[src/rtl/pipe_stage_skid.sv]
// rtl/pipe_stage_skid.sv - valid/ready pipeline stage with optional skid entry, flush and stall counter

module pipe_stage_skid_sat_cnt #(
    parameter int CNT_W = 16
) (
    input  logic             clk,
    input  logic             reset_stages,
    input  logic             inc,
    input  logic             clr,
    output logic [CNT_W-1:0] cnt
);

    // Clear beats a same-cycle increment; the count sticks at all-ones.
    always_ff @(posedge clk) begin
        if (reset_stages) begin
            cnt <= '0;
        end else if (clr) begin
            cnt <= '0;
        end else if (inc && !(&cnt)) begin
            cnt <= cnt + CNT_W'(1);
        end
    end

endmodule

module pipe_stage_skid #(
    parameter int               WIDTH     = 32,
    parameter logic [WIDTH-1:0] RESET_VAL = '0,
    parameter int               SKID_EN   = 1,
    parameter int               CNT_W     = 16
) (
    input  logic             clk,
    input  logic             reset_stages,
    input  logic             Stall,
    input  logic             flush,
    input  logic             in_valid,
    output logic             in_ready,
    input  logic [WIDTH-1:0] in_data,
    output logic             out_valid,
    input  logic             out_ready,
    output logic [WIDTH-1:0] out_data,
    output logic [1:0]       occ,
    input  logic             cnt_clr,
    output logic [CNT_W-1:0] stall_cnt
);

    logic [WIDTH-1:0] main_d;
    logic             main_v;
    logic [WIDTH-1:0] skid_d;
    logic             skid_v;
    logic             accept;
    logic             pop;

    // With the skid entry, in_ready depends only on registered state so the
    // upstream never sees a path from out_ready.
    always_comb begin
        if (SKID_EN != 0) begin
            in_ready = ~Stall & ~skid_v;
        end else begin
            in_ready = ~Stall & (~main_v | out_ready);
        end
    end

    assign accept    = in_valid & in_ready;
    assign pop       = main_v & out_ready & ~Stall;
    assign out_valid = main_v & ~Stall;
    assign out_data  = main_d;
    assign occ       = {1'b0, main_v} + {1'b0, skid_v};

    always_ff @(posedge clk) begin
        if (reset_stages) begin
            main_d <= RESET_VAL;
            skid_d <= RESET_VAL;
            main_v <= 1'b0;
            skid_v <= 1'b0;
        end else if (flush) begin
            // Data registers keep their contents; only the valids drop.
            main_v <= 1'b0;
            skid_v <= 1'b0;
        end else if (!Stall) begin
            if (SKID_EN != 0) begin
                if (skid_v) begin
                    // Full: in_ready is low, so only the older skid word can move up.
                    if (pop) begin
                        main_d <= skid_d;
                        skid_v <= 1'b0;
                    end
                end else if (main_v) begin
                    if (accept && pop) begin
                        main_d <= in_data;
                    end else if (accept) begin
                        skid_d <= in_data;
                        skid_v <= 1'b1;
                    end else if (pop) begin
                        main_v <= 1'b0;
                    end
                end else if (accept) begin
                    main_d <= in_data;
                    main_v <= 1'b1;
                end
            end else begin
                if (accept) begin
                    main_d <= in_data;
                    main_v <= 1'b1;
                end else if (pop) begin
                    main_v <= 1'b0;
                end
            end
        end
    end

    pipe_stage_skid_sat_cnt #(
        .CNT_W(CNT_W)
    ) u_stall_cnt (
        .clk         (clk),
        .reset_stages(reset_stages),
        .inc         (Stall & main_v),
        .clr         (cnt_clr),
        .cnt         (stall_cnt)
    );

endmodule

[config.mk]
export PLATFORM = asap7
export DESIGN_NAME = pipe_stage_skid
export DESIGN_NICKNAME = d
export VERILOG_FILES = /design/src/rtl/pipe_stage_skid.sv
export SDC_FILE = /design/constraint.sdc
export NUM_CORES = 1
export LEC_CHECK = 0
export ABC_CLOCK_PERIOD_IN_PS = 180
export BUFFER_PORTS_ARGS = -buffer_cell BUFx2_ASAP7_75t_R
export CORE_ASPECT_RATIO = 1.4
export CORE_MARGIN = 1
export CORE_UTILIZATION = 26
export CORNER = BC
export DETAILED_ROUTE_END_ITERATION = 6
export PLACE_DENSITY = 0.53
export SETUP_SLACK_MARGIN = 50.0
export SLEW_MARGIN = 20
export SYNTH_ARGS = -nofsm -noshare
export SYNTH_HDL_FRONTEND = slang
export SYNTH_SLANG_ARGS = --single-unit
[constraint.sdc]
# times in ps, capacitances in fF
create_clock -name clk -period 180 [get_ports clk]
set_input_delay 36 -clock clk [delete_from_list [all_inputs] [get_ports clk]]
set_output_delay 36 -clock clk [all_outputs]
set_load 5 [all_outputs]
==> impl_metrics.csv, run 1 <==
group,metric,value,unit
status,status,"finished, violations left",
status,violations,"negative setup slack",
place,portBuffers,90,
die,fp.dieH,19.76,um
clock_network,clk_path_buf_depth,2,
grt,gr-total-overflow,0,
power_and_ir_drop,ir_worst_vdd,5.315,mV
finish,antennaDiodeCount,0,
critical_path,worst_path_max_delay_cell,"DFFHQNx2",
route,drc,0,
critical_path,crit_buf_inv,2,
die,die_width,14.69,um
clock_network,insertion_delay,50,ps
die,dieArea,290.2,um2
synthesis,synthesis.instances,456,
finish,mostFrequentLayoutCell,"BUFx3",
route,via_per_inst,5.987,
critical_path,crit_path_end_kind,"output port",
critical_path,cp_max_fo,29,
finish,layout_common_cells,"BUFx3 (125), DFFHQNx1 (80), OA211x2 (68)",
power_and_ir_drop,power_density,17170,nW/um2
timing,worst_slew_pin_slew,94.92,ps
timing,grt_setup_unrepaired,"true",
route,wl_per_cell,1.779,um
timing,drv_slew,0,
timing,fmax,4967,MHz
synthesis,synthDistinctLibCells,32,
power_and_ir_drop,cellLeakagePower,0.07165,uW
timing,finalHoldViolations,0,
timing,finalSetupViolCount,63,
critical_path,path_class,"reg2out",
clock_network,clockRootBuffer,"BUFx4",
grt,grt_start_max_net_pins,65,
critical_path,regToRegEndpoint,"skid_d[28]",
hold_path,min_path_cells,2,
die,core,221.8,um2
grt,grt_pass1_vias,4490,
critical_path,cp_top_family,"flip-flops",
die,rows,65,
synthesis,synth_fp_nets,495,
clock_network,numCtsBuffers,9,
clock_network,cts.clk_slew.worst_paths,20,ps
die,ioPinCount,91,
synthesis,ys_seq_elements,82,
critical_path,r2r_cells,8,
route,dr_total_vias,4718,
route,wl_m2,535,um
timing,hold_ws,5.774,ps
critical_path,startpoint_type,"flop",
timing,setup_ws,-21.32,ps
route,final_antenna_net_count,0,
route,wl_m4,109,um
place,dp_hpwl,940.4,um
place,post_dp_cell_area,72.83,um2
grt,grt_use_total,5.875,%
place,place.gp.congestion,0.5236,
finish,final_core_util,40.11,%
synthesis,syn_avg_cell_area,0.1285,um2
die,start_util,26.42,%
route,wl_m3,703,um
critical_path,crit_path_cell_trace,"BUFx10, XOR2x2, BUFx4f",
critical_path,critical-path-max-stage-delay,46,ps
clock_network,hold_buffers,0,
clock_network,cts_sinks,82,
critical_path,rrSetupSlack,-17,ps
route,dr.pass1.iters,2,
finish,design_area,88.95,um2
route,drt_iter0_markers,87,
hold_path,whs_endpoint,"skid_d[18]",
timing,fin_crit_sh,111.8,%
critical_path,reg2reg_from,"main_v",
synthesis,ys_warn_count,1,
critical_path,required,144,ps
timing,period_minus_slack,201.3,ps
timing,fin_worst_skew,2.825,ps
clock_network,cts_tree,"built",
finish,drive_gt1_share,63.68,%
finish,syn2layout_area_growth,51.84,%
finish,nNetsFinal,692,
job,drv_cap,0,
critical_path,cp.arrival,165,ps
power_and_ir_drop,p_total,1527,uW
hold_path,min-delay-start,"in_data[18]",
synthesis,syn_area,58.58,um2
clock_network,htreeDepth,3,
hold_path,hp-class,"in2reg",
grt,grt_first_pass_wirelength,2158,um
finish,fillers,1074,
timing,slew_headroom,70.34,%
synthesis,seq_area_frac_synth,40.82,%
route,routed_wl,1402,um
through the flow:
| step | setup slack [ps] | cells | setup TNS (ps) |
|---|---|---|---|
| finish | -21.32 | 788 | -654.1 |
| global route | -28.69 | 788 | -906.1 |
| CTS | -24.94 | 764 | -519.5 |
| detailed placement | -7.049 | 682 | -162.8 |
| global placement | -5.900 | 682 | -139.3 |
| floorplan | -7.421 | 456 | -11.54 |
registers in the layout (all words and copies together) (netlist names):
register         flops
out_data            32
u_stall_cnt.cnt     16
skid_v               1
skid_d              32
main_v               1
layout make-up:
class	count	area, um2	share of cell area [%]
clock buffers	13	2.143	2.409
multi-input cells	282	33.13	37.24
clock inverters	3	0.2624	0.2950
flip-flops and latches	82	23.94	26.91
repair buffers	221	22.73	25.55
inverters	57	2.960	3.327
well taps	130	3.791	4.262
layer usage:
metal | GRT usage [%] | share of wire (%) | vias to the layer above
M1 | - | - | 1929
M2 | 12.17 | 38 | 2501
M3 | 12.13 | 50 | 226
M4 | 2.261 | 7.8 | 62
M5 | 1.991 | 3.8 | 0
M6 | 0 | 0 | 0
M7 | 0 | 0 | -
repair_timing:
item | CTS | global route
setup buffers | 59 | 23
gates cloned | 7 | 1
setup endpoints to repair | 134 | 133
pin swaps | 27 | 15
gates resized for setup | 163 | 21
worst max-delay path by stage:
| stage | startpoint | endpoint | slack, ps | depth (start not counted) |
|---|---|---|---|---|
| final | skid_v | occ[0] | -21 | 3 |
| after global routing | skid_v | occ[0] | -29 | 3 |
| after CTS | skid_v | occ[0] | -25 | 3 |
| after detailed placement | flush | skid_d[0] | -7 | 6 |
| after global placement | flush | skid_d[0] | -6 | 6 |
| after floorplan | u_stall_cnt.cnt[12] | u_stall_cnt.cnt[3] | -7 | 6 |
report_power, final:
part	leakage [uW]	switching (uW)	internal (uW)
Clock	0.00211	268	328
Combinational	0.0560	103	114
Sequential	0.0136	10.4	704
Total	0.0717	381	1150
cells in the mapped netlist:
master / count / share of area [%]
DFFHQNx1: 82 / 41
NAND2x1: 70 / 10
OA211x2: 68 / 14
INVx1: 55 / 4.1
AO21x1: 40 / 6.0
NOR2x1: 40 / 6.0
BUFx2: 20 / 2.5
AND3x1: 10 / 1.5
BUFx3: 8 / 1.2
OR2x2: 7 / 1.0
OA21x2: 6 / 1.0
OR3x1: 5 / 0.75
OR4x1: 5 / 0.87
AND5x1: 4 / 0.80
BUFx12f: 4 / 1.8
NOR3x1: 4 / 1.1
AO31x2: 3 / 1.2
AOI21x1: 3 / 0.60
BUFx6f: 3 / 0.75
OR5x1: 3 / 0.60
AND2x2: 2 / 0.30
AO221x1: 2 / 0.50
INVx2: 2 / 0.20
OR4x2: 2 / 0.40
AND3x2: 1 / 0.17
AND4x1: 1 / 0.17
AND4x2: 1 / 0.20
NAND3x1: 1 / 0.27
NAND3x2: 1 / 0.50
OAI22x1: 1 / 0.25
OR2x4: 1 / 0.20
XOR2x2: 1 / 0.27
kinds of logic after synthesis:
| kind of cell | share of synthesized area, % |
|---|---|
| simple gates | 25.29 |
| flops | 40.82 |
| xor+xnor | 0.2738 |
| compound gates | 23.10 |
| buf+inv | 10.53 |
No activity file was read; power rests on OpenSTA's default activity.
==> run 2, diff against run 1 <==
Settings changed: ABC_CLOCK_PERIOD_IN_PS 180 to 255, PLACE_DENSITY 0.53 to 0.51.
Clock period 180 ps to 255 ps, I/O delays scaled along.
==> run 2 against run 1 <==
  * The flow now finishes without violations
  * Setup slack improved by 67 ps
  * Final cell count decreased by 14%
  * Clock-buffer cell count unchanged
  * Sequential cell count unchanged
  * Clock skew increased by 0.26 ps
  * Hold slack improved by 15 ps
  * Critical path type is now reg2reg
==> impl_metrics.csv, run 2 (synthesis gave the netlist of run 1 again) <==
group,metric,value,unit
die,die_width,14.69,um
timing,fmax,4769,MHz
finish,final_core_util,31.19,%
status,status,"completed",
clock_network,cts.clk_slew.worst_paths,20,ps
hold_path,min-delay-start,"in_data[19]",
critical_path,startpoint_type,"flop",
grt,grt_use_total,5.321,%
die,rows,65,
timing,period_minus_slack,209.7,ps
die,fp.dieH,19.76,um
grt,grt_first_pass_wirelength,1953,um
clock_network,clockRootBuffer,"BUFx4",
finish,mostFrequentLayoutCell,"BUFx2",
place,pre_cts_slack,35.65,ps
finish,syn2layout_area_growth,18.07,%
clock_network,htreeDepth,3,
finish,stdcell_count,675,
timing,final.setup.tns,0,ps
critical_path,required,303,ps
grt,grt_pass1_vias,3980,
power_and_ir_drop,ir_worst_vdd,2.442,mV
finish,drive_gt1_share,42.02,%
critical_path,crit_path_cell_trace,"BUFx3, BUFx3, BUFx6f, NOR2x2, AO21x1, OA211x2",
die,start_util,26.42,%
critical_path,regToRegEndpoint,"out_data[5]",
finish,nNetsFinal,579,
clock_network,cts_sinks,82,
route,drc,0,
power_and_ir_drop,power_density,13250,nW/um2
route,routed_wl,1243,um
critical_path,critical-path-max-stage-delay,50,ps
critical_path,cp.arrival,257,ps
hold_path,min_path_cells,2,
route,final_antenna_net_count,0,
critical_path,crit_top_cell,"BUFx3",
critical_path,r2r_cells,6,
place,place.gp.congestion,0.5187,
route,via_per_inst,6.255,
route,wl_per_cell,1.841,um
clock_network,cts_tree,"built",
timing,drv_slew,0,
place,dp_hpwl,887.3,um
hold_path,whs_endpoint,"skid_d[19]",
clock_network,numCtsBuffers,9,
die,core,221.8,um2
place,place_inst,653,
die,ioPinCount,91,
critical_path,reg2reg_from,"skid_v",
die,dieArea,290.2,um2
route,dr.pass1.iters,2,
critical_path,crit_path_end_kind,"flop",
place,portBuffers,90,
timing,hold_ws,21.02,ps
critical_path,path_class,"reg2reg",
timing,setup_ws,45.32,ps
timing,grt_setup_unrepaired,"true",
grt,gr-total-overflow,0,
route,drt_iter0_markers,80,
timing,finalHoldViolations,0,
job,drv_cap,0,
critical_path,worst_path_max_delay_cell,"DFFHQNx2",
power_and_ir_drop,cellLeakagePower,0.04198,uW
clock_network,clk_path_buf_depth,2,
clock_network,insertion_delay,49,ps
hold_path,hp-class,"in2reg",
critical_path,rrSetupSlack,45,ps
timing,worst_slew_pin_slew,149.6,ps
finish,antennaDiodeCount,0,
timing,fin_worst_skew,3.086,ps
timing,finalSetupViolCount,0,
critical_path,cp_max_fo,64,
grt,grt_start_max_net_pins,65,
route,dr_total_vias,4222,
timing,slew_headroom,53.25,%
clock_network,hold_buffers,0,
finish,layout_common_cells,"BUFx2 (89), DFFHQNx1 (79), NAND2x1 (70)",
timing,fin_crit_sh,82.23,%
run 2: worst max path at each step:
| stage | startpoint | endpoint | cells past startpoint |
|---|---|---|---|
| 3_3_place_gp | out_ready | skid_d[19] | 6 |
| 3_5_place_dp | out_ready | skid_d[19] | 6 |
| 2_1_floorplan | skid_v | occ[0] | 4 |
| 6_report | skid_v | out_data[5] | 6 |
| 5_1_grt | skid_v | out_data[11] | 6 |
| 4_1_cts | main_v | occ[1] | 4 |
run 2: power breakdown:
part	switching (uW)	internal, uW	total (uW)
Sequential	8.44	497	506
Clock	180	122	301
Combinational	59.2	50.4	110
Total	247	669	917
run 2: worst max-delay path, delay by kind of cell, from the launching register on:
kind	cells	cell delay (ps)
AO/OA/AOI/OAI	2	41
flip-flops	1	50
AND/OR/NAND/NOR	1	21
buffers and inverters	3	53
run 2: stage by stage:
stage | power [uW] | cell area, um2
floorplan | 600.0 | 58.58
global placement | 634.1 | 66.67
detailed placement | 634.1 | 66.67
CTS | 926.1 | 68.67
global route | 945.6 | 69.17
finish | 916.7 | 69.17
run 2: layout make-up:
| type | count | area (um2) |
|---|---|---|
| flip-flops and latches | 82 | 23.95 |
| clock inverters | 3 | 0.2770 |
| fillers | 1068 | 152.6 |
| inverters | 57 | 2.537 |
| multi-input cells | 282 | 28.72 |
| clock buffers | 13 | 1.298 |
| repair buffers | 108 | 8.588 |
| well taps | 130 | 3.791 |
run 2: layer usage:
metal	vias up	GRT usage, %	wire length [um]
M1	1706	-	-
M2	2241	11.36	497
M3	217	10.40	594
M4	58	1.668	90
M5	0	2.598	60
M6	0	0	0
M7	-	0	0
run 2: timing repair:
action / 4_1_cts / 5_1_grt
pin swaps: 1 / 6
setup buffers: 4 / 2
gates resized for setup: 4 / 10
hold endpoints to repair: 0 / 0
endpoints found under the setup margin: 3 / 19
==> run 3, diff against run 2 <==
Settings changed: ABC_CLOCK_PERIOD_IN_PS 255 to 190, PLACE_DENSITY 0.51 to 0.53.
Clock period 255 ps to 190 ps, I/O delays scaled along.
==> run 3 against run 2 <==
  * Highest routed layer unchanged
  * Non-clock buffer count increased by 122
  * The flow now finishes with violations (negative setup slack)
  * First-iteration DRC count fell by 11%
  * Die area is the same
  * Global-route usage rose by 0.94 points
  * Via count rose by 14%
  * Sequential share of layout area decreased by 8.3 points
==> impl_metrics.csv, run 3 (synthesis gave the netlist of run 1 again) <==
group,metric,value,unit
clock_network,htreeDepth,3,
clock_network,insertion_delay,49,ps
timing,drv_slew,0,
timing,grt_setup_unrepaired,"true",
critical_path,required,152,ps
critical_path,crit_top_cell,"BUFx6f",
finish,fillers,1019,
route,wl_m3,760,um
timing,finalSetupViolCount,16,
place,dp_hpwl,934.5,um
finish,final_core_util,41.01,%
power_and_ir_drop,power.share.combinational,14.4,%
die,fp.dieH,19.76,um
power_and_ir_drop,swShare,24.72,%
route,drt_iter0_markers,71,
route,routed_wl,1472,um
job,drv_cap,0,
critical_path,cp_top_family,"flip-flops",
timing,fin_worst_skew,3.111,ps
critical_path,crit_path_cell_trace,"BUFx6f, XOR2x2, BUFx6f",
critical_path,worst_path_max_delay_cell,"DFFHQNx2",
die,start_util,26.42,%
timing,worst_slew_pin_slew,127.7,ps
power_and_ir_drop,p_total,1537,uW
finish,design_area,90.94,um2
grt,grt_pass1_vias,4672,
clock_network,cts_tree,"built",
clock_network,clockRootBuffer,"BUFx4",
finish,antennaDiodeCount,0,
critical_path,startpoint_type,"flop",
route,dr.pass1.iters,3,
grt,grt_start_max_net_pins,65,
critical_path,critical-path-max-stage-delay,52,ps
finish,syn2layout_area_growth,55.23,%
power_and_ir_drop,clockPowerShare,41.6,%
place,place.gp.congestion,0.5365,
finish,layout_common_cells,"BUFx3 (133), DFFHQNx1 (80), OA211x2 (68)",
timing,setup_ws,-5.170,ps
clock_network,hold_buffers,0,
power_and_ir_drop,power_switching,380.1,uW
timing,slew_headroom,60.11,%
route,dr_total_vias,4806,
critical_path,path_class,"reg2out",
route,via_per_inst,6.023,
clock_network,cts_sinks,82,
timing,fmax,5124,MHz
place,portBuffers,90,
critical_path,cp.arrival,157,ps
place,post_dp_cell_area,72.10,um2
timing,fin_crit_sh,102.7,%
finish,stdcell_count,798,
route,wl_per_cell,1.845,um
status,status,"finished, violations left",
clock_network,cts.clk_slew.worst_paths,22,ps
timing,finalHoldViolations,0,
critical_path,cp_max_fo,5,
grt,grt_use_total,6.261,%
power_and_ir_drop,seqPwrFrac,44.0,%
finish,nNetsFinal,702,
power_and_ir_drop,cellLeakagePower,0.07341,uW
route,final_antenna_net_count,0,
power_and_ir_drop,power_density,16910,nW/um2
clock_network,numCtsBuffers,9,
timing,hold_ws,7.508,ps
grt,gr-total-overflow,0,
grt,grt_first_pass_wirelength,2313,um
power_and_ir_drop,ir_worst_vdd,5.989,mV
finish,drive_gt1_share,64.82,%
die,dieArea,290.2,um2
power_and_ir_drop,internal-power,1157,uW
critical_path,crit_buf_inv,2,
die,rows,65,
timing,period_minus_slack,195.2,ps
route,wl_m2,537,um
route,drc,0,
status,violations,"negative setup slack",
hold_path,hp-class,"in2reg",
finish,mostFrequentLayoutCell,"BUFx3",
die,die_width,14.69,um
route,wl_m4,122,um
critical_path,crit_path_end_kind,"output port",
clock_network,clk_path_buf_depth,2,
die,ioPinCount,91,
place,place_inst,673,
die,core,221.8,um2
==> run 3: cell count changes in the layout (fill, tap and decap cells not counted), moves of 3 or more <==
cell,change
BUFx6f,+41
NAND2x2,+63
INVx3,+10
INVx1,-15
AND5x1,-3
BUFx24,+3
NAND2x1,-63
AND5x2,+3
BUFx12f,+8
BUFx2,-50
BUFx3,+119
==> run 3: per-stage QoR <==
stage / TNS, ps / worst slack, ps
6_report: -26.70 / -5.170
5_1_grt: -170.2 / -11.41
4_1_cts: -8.299 / -8.299
3_5_place_dp: 0 / 1.100
3_3_place_gp: 0 / 2.073
2_1_floorplan: 0 / 2.579
==> run 3: worst reg2reg max path: stages (launching register included) <==
cell and delay, ps:
DFFHQNx1 46, BUFx6f 19, BUFx6f 15, INVx6 5, AO221x2 32, BUFx6f 22, BUFx6f 16, BUFx12f 13
OA211x2 19
==> run 3: timing repair <==
item	CTS	global route
setup buffers	66	27
resized for setup	169	23
pin swaps	27	28
setup endpoints to repair	132	132
cloned	14	2
==> run 3: cell type report <==
| type | count | area (um2) | share of cell area [%] |
|---|---|---|---|
| flip-flops and latches | 82 | 23.94 | 26.33 |
| inverters | 57 | 3.003 | 3.303 |
| well taps | 130 | 3.791 | 4.169 |
| clock buffers | 13 | 2.464 | 2.710 |
| multi-input cells | 283 | 33.40 | 36.73 |
| repair buffers | 230 | 23.81 | 26.18 |
| clock inverters | 3 | 0.5249 | 0.5772 |
==> run 3: path summary, 6_finish.rpt <==
kind | endpoint | startpoint | slack (ps) | depth (start not counted)
setup / recovery | occ[0] | skid_v | -5 | 3
hold reg to reg | u_stall_cnt.cnt[15] | u_stall_cnt.cnt[15] | 59 | 3
hold / removal | skid_d[8] | in_data[8] | 8 | 2
setup reg to reg | out_data[10] | main_v | -3 | 8
==> run 3: routing by layer <==
| layer | part of all wire (%) | global-route usage [%] | up-vias |
|---|---|---|---|
| M1 | - | - | 1953 |
| M2 | 36 | 12.77 | 2566 |
| M3 | 52 | 13.32 | 237 |
| M4 | 8.3 | 2.247 | 50 |
| M5 | 3.4 | 1.963 | 0 |
| M6 | 0 | 0 | 0 |
| M7 | 0 | 0 | - |
==> run 3: power groups by stage <==
stage,Sequential [uW],Clock [uW],Combinational (uW)
detailed placement,710,0,161
finish,676,639,222
global placement,709,0,160
floorplan,708,0,118
global route,677,665,231
CTS,677,647,209
